==> config.mk <==
export PLATFORM = asap7
export DESIGN_NAME = univ_shift_reg
export DESIGN_NICKNAME = d
export VERILOG_FILES = /design/src/rtl/univ_shift_reg.sv
export SDC_FILE = /design/constraint.sdc
export NUM_CORES = 1
export LEC_CHECK = 0
export ABC_AREA = 1
export BUFFER_PORTS_ARGS = -buffer_cell BUFx2_ASAP7_75t_R
export CAP_MARGIN = 10
export CORE_MARGIN = 1.2
export CORE_UTILIZATION = 25
export CORNER = BC
export CTS_CLUSTER_SIZE = 20
export DETAILED_ROUTE_END_ITERATION = 12
export HOLD_SLACK_MARGIN = 2.0
export PLACE_DENSITY = 0.46
export REMOVE_ABC_BUFFERS = 1
export SLEW_MARGIN = 15
export SYNTH_ARGS = -nofsm -noshare
export SYNTH_HDL_FRONTEND = slang
export SYNTH_SLANG_ARGS = --single-unit
==> constraint.sdc <==
# times in ps, capacitances in fF
create_clock -name clk -period 180 [get_ports clk]
set_clock_uncertainty 10 [all_clocks]
set_input_delay 9 -clock clk [delete_from_list [all_inputs] [get_ports clk]]
set_output_delay 9 -clock clk [all_outputs]
set_load 5 [all_outputs]
==> src/rtl/univ_shift_reg.sv <==
// Universal shift register: parallel load plus start/busy/done multi-step shift, one position per clock.
// Define UNIV_SHIFT_ARITH_EN to make mode 11 an arithmetic right shift; otherwise it repeats mode 01.
module univ_shift_reg #(
   parameter int WIDTH = 8,
   parameter int CNT_W = $clog2(WIDTH) + 1
) (
   input  logic             clk,
   input  logic             reset_n,
   input  logic             load,
   input  logic [WIDTH-1:0] d_in,
   input  logic [1:0]       mode,
   input  logic             ser_in,
   input  logic             start,
   input  logic [CNT_W-1:0] amount,
   output logic [WIDTH-1:0] d_out,
   output logic             ser_out,
   output logic             busy,
   output logic             done
);

   localparam logic [0:0] IDLE  = 1'b0;
   localparam logic [0:0] SHIFT = 1'b1;

   localparam logic [CNT_W-1:0] WIDTH_C = CNT_W'(WIDTH);

   logic [0:0]       state;
   logic [CNT_W-1:0] count;
   logic [CNT_W-1:0] amount_sat;
   logic [1:0]       mode_q;
   logic             fill_q;
   logic [WIDTH-1:0] step_d;
   logic             step_out;

   assign amount_sat = (amount > WIDTH_C) ? WIDTH_C : amount;

   // One shift position using the mode and fill captured at start.
   always_comb begin
      step_d   = d_out;
      step_out = 1'b0;
      case (mode_q)
         2'b00: begin
            step_d   = {d_out[WIDTH-2:0], fill_q};
            step_out = d_out[WIDTH-1];
         end
         2'b10: begin
            step_d   = {d_out[WIDTH-2:0], d_out[WIDTH-1]};
            step_out = d_out[WIDTH-1];
         end
`ifdef UNIV_SHIFT_ARITH_EN
         2'b11: begin
            step_d   = {d_out[WIDTH-1], d_out[WIDTH-1:1]};
            step_out = d_out[0];
         end
         default: begin
            step_d   = {fill_q, d_out[WIDTH-1:1]};
            step_out = d_out[0];
         end
`else
         default: begin
            step_d   = {fill_q, d_out[WIDTH-1:1]};
            step_out = d_out[0];
         end
`endif
      endcase
   end

   always_ff @(posedge clk or negedge reset_n) begin
      if (!reset_n) begin
         state   <= IDLE;
         count   <= '0;
         mode_q  <= 2'b00;
         fill_q  <= 1'b0;
         d_out   <= '0;
         ser_out <= 1'b0;
         busy    <= 1'b0;
         done    <= 1'b0;
      end else begin
         done <= 1'b0;
         case (state)
            IDLE: begin
               if (load) begin
                  d_out <= d_in;
               end else if (start) begin
                  mode_q <= mode;
                  fill_q <= ser_in;
                  if (amount_sat == '0) begin
                     done <= 1'b1;
                  end else begin
                     count <= amount_sat;
                     busy  <= 1'b1;
                     state <= SHIFT;
                  end
               end
            end
            SHIFT: begin
               // A load aborts the sequence silently: no done pulse.
               if (load) begin
                  d_out <= d_in;
                  count <= '0;
                  busy  <= 1'b0;
                  state <= IDLE;
               end else begin
                  d_out   <= step_d;
                  ser_out <= step_out;
                  count   <= count - CNT_W'(1);
                  if (count == CNT_W'(1)) begin
                     busy  <= 1'b0;
                     done  <= 1'b1;
                     state <= IDLE;
                  end
               end
            end
            default: state <= IDLE;
         endcase
      end
   end

endmodule

After elaboration in Yosys (flattened, before gate mapping)
Cells that the tools add are included.
Storage, ports and cells
  register bits: 19
  latch bits: 0
  bits in writable memories: 0
  bits in read-only memories: 0
  bits of input ports: 19
  output and inout bits: 11
  word-level logic and storage cells: 55
  memories: 0
Operators by class
  add/sub/neg operators: 1
  multipliers: 0
  divide/modulo/power cells: 0
  $lt $le $gt $ge: 1
  equality and inequality tests: 7
  shift-type cells: 0
  muxes and demuxes: 29
  bitwise logic cells: 2
  reduce and logical (&&, ||, !) cells: 7
Operators by type and width (number)
  $pmux W8 S2: 2
  $mux W4: 5
  $mux W1: 16
  $mux W8: 2
  $ne A2 B2 Y1 const B: 4
  $pmux W4 S2: 1
  $pmux W1 S2: 3
  $reduce_and A3 Y1: 2
  $eq A4 B1 Y1 const B: 1
  $gt A4 B4 Y1 const B: 1
  $logic_not A4 Y1: 1
  $reduce_and A4 Y1: 1
  $sub A4 B1 Y4 const B: 1
  $ne A3 B2 Y1 const B: 1
  $eq A2 B2 Y1 const B: 1
  $logic_not A2 Y1: 1
  $not A1 Y1: 2
  $reduce_and A2 Y1: 1
  $reduce_or A2 Y1: 1

Depth between registers and ports, before layout
  depth in word-level cells: 7
  gate-level depth with buffers: 6
  gate-level depth less buffers: 5

Worst setup path after synthesis
Ideal clock, no wire load.
  path kind: reg2reg
  start point: register count[1]
  end point: register busy
  setup time: 15.3 ps
  arrival: 121.2 ps
  slack: 33.6 ps
  cell stages (with the launch flop): 6
  buffers on the path: 0
  path through: DFFASRHQNx1 INVx1 NOR2x1 AND2x2 OA21x2 OAI21x1
On the way
  cells in the longest elaborated chain, start to end: 3
RTL lines
  start, declared: line 27  | logic [CNT_W-1:0] count;
  start signal, assigned: line 89  | count <= amount_sat;
  start signal, assigned: line 105  | count <= count - CNT_W'(1);
  $eq A4 B1 Y1: line 106  | if (count == CNT_W'(1)) begin
  $ne A3 B2 Y1 (no line)
  $reduce_and A4 Y1 (no line)
  end signal, assigned: line 90  | busy <= 1'b1;
  end signal, assigned: line 100  | busy <= 1'b0;
  end signal, assigned: line 107  | busy <= 1'b0;
  end, declared: line 17  | output logic busy,
Every way passes these cells.
A chain may end at the register's enable or synchronous reset.

Worst setup path after layout
  start point: register state
  end point: register d_out[0]
On the way
  cells in the longest elaborated chain, start to end: 2
  elaborated cells between the ends (all ways): 3
RTL lines
  start, declared: line 26  | logic [0:0] state;
  start signal, assigned: line 69  | state <= IDLE;
  start signal, assigned: line 91  | state <= SHIFT;
  start signal, assigned: line 101  | state <= IDLE;
  $not A1 Y1 (no line)
  $pmux W8 S2 / $ne A2 B2 Y1 (equally long branches)
  end signal, assigned: line 82  | d_out <= d_in;
  end signal, assigned: line 98  | d_out <= d_in;
  end signal, assigned: line 103  | d_out <= step_d;
  end, declared: line 15  | output logic [WIDTH-1:0] d_out,
Parallel ways exist; a longest one is shown, timed or not.

==> results by group <==
Outcome
  • Run status: finished, final reports clean

Timing
  • Post-route worst setup slack: 7.41 ps
  • RSZ-0062 raised after global routing: false
  • Worst-case headroom to the max-slew limit: 76.3%
  • Max-slew violation count: 0
  • Minimum clock period after layout: 173 ps
  • Number of failing hold endpoints at the final stage: 0
  • F_max: 5790 MHz
  • Setup TNS Final: 0 ps
  • Final period util: 95.9%
  • Slew of the pin with the lowest slew margin: 75.7 ps
  • Finish-stage setup viols: 0

Synth
  • Xor-xnor portion of the synthesized cell area: 0.939%
  • Library cell occupying the most area in the post-synthesis netlist: DFFASRHQNx1
  • Netlist area before placement: 17.1 sq um
  • Post-synthesis sequential area ratio: 42.2%
  • Adder-Cell Fraction of Synth Area: 0%
  • Area fraction in compound gates after synthesis: 29.2%
  • Number of distinct library cells after synthesis: 22
  • Top-area cell type share of the netlist area: 42.2%
  • Largest family of logic cells by synthesized area: compound AO/OA/AOI/OAI gates
  • Post-synthesis cell count: 130
  • Simple-gate portion of the synthesized area: 18.0%
  • Cells taking the most area after synthesis: DFFASRHQNx1 (42%), AO21x1 (10%), NOR2x1 (6.7%), AO22x1 (6.1%), INVx1 (5.6%)
  • Syn. warnings: 1
  • Post-synthesis async set-or-reset flop share: 100%
  • Most frequent cell after synthesis: INVx1
  • Number of storage elements in the synthesis netlist: 19
  • Avg Synthesized Cell Area: 0.131 sq um
  • Most common library cells after synthesis: INVx1 (22), AO21x1 (20), DFFASRHQNx1 (19)
  • Most frequently used flop master after synthesis: DFFASRHQNx1

Placement
  • Placed cell area: 21.7 sq um
  • Final HPWL from detailed placement: 301 microns
  • Placer Congestion: 0.500
  • Placement Setup Slack: 20.1 ps
  • Count of buffers inserted at the top-level ports: 29

Layout
  • N_diodes: 0
  • Layout net count: 239
  • Fillcell total: 374
  • Area of all placed cells without fillers: 24.9 sq um
  • Ratio of cells with drive above 1 in the final layout: 41.1%
  • Area growth from synthesis to final layout: 46.0%

Clock network
  • Root buffer cell: BUFx2
  • Number of setup buffers added after CTS: 0
  • Quantity of gates resized following cts: 0
  • Clock buffers created by TritonCTS: 3
  • Clock-pin slew on the worst setup and hold paths: 28 ps
  • Clock tree from TritonCTS: done
  • Clock latency reported for the late side of the worst-skew pair: 35 ps
  • CTS sink count: 19
  • Buffers from clock root to sink, at most: 2
  • Total number of H-tree levels: 1
  • Quantity of hold-fixing buffers added after cts: 38

Critical path
  • Required time reported for the critical path endpoint: 205 ps
  • Crit path buf inv count: 3
  • Type of origin of the critical path: register
  • Data arrival time at the worst-slack endpoint: 197 ps
  • Cell Chain, Critical Path: INVx2 > NOR2x1 > AOI22x1 > BUFx2 > OAI21x1 > BUFx2
  • Cell family with the largest share of critical-path delay: flip-flops
  • CP Class: register to register
  • Master of the slowest instance on the critical path: DFFASRHQNx1
  • Maximum cell stage delay along the critical path: 55 ps
  • Most frequent cell on the critical path: BUFx2
  • Worst Setup End Kind: register
  • Max Fanout on Critical Path: 12

Route
  • Vias per Instance: 5.22
  • Remaining antenna violation count: 0
  • DRC Markers: 0
  • M3 WL post-DR: 196 microns
  • Top routing layer in use: M5
  • Routed wire length: 395 microns
  • M2 WL: 155 microns
  • Avg WL per Cell: 1.42 microns
  • Pre-antenna DRT Iters: 2
  • Detailed router's first-iteration violation count: 16
  • Total M4 wirelength after detailed routing: 33 microns
  • Vias after detailed routing: 1,457

GRT
  • Largest net degree at the start of global routing: 20
  • Overall fraction of global-route tracks in use: 4.50%
  • Congestion Overflow GR: 0
  • Vias in the first global route: 1,506
  • First-pass GRT wire length: 664 microns

Run
  • Max-cap check violation count: 0

Power
  • Standby leakage power: 0.0111 uW
  • Peak supply drop: 0.00699 V
  • Post-layout power: 934 uW
  • Power density relative to cell area: 37,400 nW/um^2

Floorplanning
  • Boundary pin count: 30
  • Initial core utilization: 25.7%
  • Die height: 10.7 microns
  • Core region area: 66.5 sq um
  • Floorplan die area: 114 sq um
  • Overall die width: 10.7 microns
  • Site row count: 30

Hold path
  • Kind of path behind the tightest hold check: input port to register
[worst paths after layout]
| kind | slack [ps] | startpoint | to | depth (start not counted) |
|---|---|---|---|---|
| max | 7 | state$_DFF_PN0_ | d_out[0]$_DFFE_PN0P_ | 6 |
| min | 3 | load | d_out[2]$_DFFE_PN0P_ | 3 |
| max reg2reg | 7 | state$_DFF_PN0_ | d_out[0]$_DFFE_PN0P_ | 6 |
| min reg2reg | 29 | busy$_DFFE_PN0P_ | busy$_DFFE_PN0P_ | 1 |
| max in group asynchronous | 130 | reset_n | state$_DFF_PN0_ | 5 |
| min in group asynchronous | 12 | reset_n | d_out[2]$_DFFE_PN0P_ | 5 |
[cells in the final DEF (no fill, tap or decap)]
cell	Yosys	final
INVx1	22	22
BUFx12	0	1
XOR2x2	1	1
DFFASRHQNx1	19	19
AOI21x1	5	5
TIEHIx1	1	19
AND2x2	5	5
NOR2x2	2	2
NAND2x1	8	8
AO21x1	20	20
INVx3	1	1
OA22x2	1	1
AO22x1	8	8
OAI21x1	7	7
BUFx2	2	71
AOI22x1	3	3
AND3x1	4	4
NOR2x1	13	13
BUFx3	3	5
INVx2	1	1
OA21x2	2	2
NAND3x1	1	1
[power by group]
group          internal [uW]  switching [uW]  leakage (uW)
Combinational            229             297       0.00858
Sequential               236            57.7       0.00216
Clock                   60.2            54.3      0.000359
Total                    525             409        0.0111
[through the flow]
step	hold WS, ps	std cells	util, %
CTS	2.05	278	37.4
detailed placement	9.38	236	32.6
floorplan	-17.9	142	-
finish	3.46	279	37.5
global route	3.20	279	37.5
global placement	9.06	236	32.6
[worst register-to-register path, stage delays in order (launching register included)]
cell and delay, ps:
DFFASRHQNx1 55, INVx2 16, NOR2x1 31, AOI22x1 22, BUFx2 18, OAI21x1 7, BUFx2 14
[final cells by class]
cell class	instances	area (sq um)	area share (%)
multi-input cells	80	8.22	33.0
repair buffers	73	5.39	21.6
flip-flops and latches	19	7.20	28.9
clock buffers	4	0.452	1.81
inverters	24	1.09	4.38
tie cells	19	0.831	3.33
well taps	60	1.75	7.01
[layer usage]
metal	GRT usage, %	vias up
M7	0	-
M4	1.76	11
M6	0	0
M1	-	580
M2	9.61	793
M3	9.58	73
M5	0.819	0
[flip-flops by register name, indices dropped and copies added, names as in the netlist]
| name | cells |
|---|---|
| count | 4 |
| fill_q | 1 |
| mode_q | 2 |
| busy | 1 |
| state | 1 |
| done | 1 |
| ser_out | 1 |
| d_out | 8 |
[logic make-up after synthesis]
group	Yosys count
simple gates	33
compound gates	46
other cells	1
xor+xnor	1
buf+inv	30
flops	19
(Power assumes the default switching activity.)
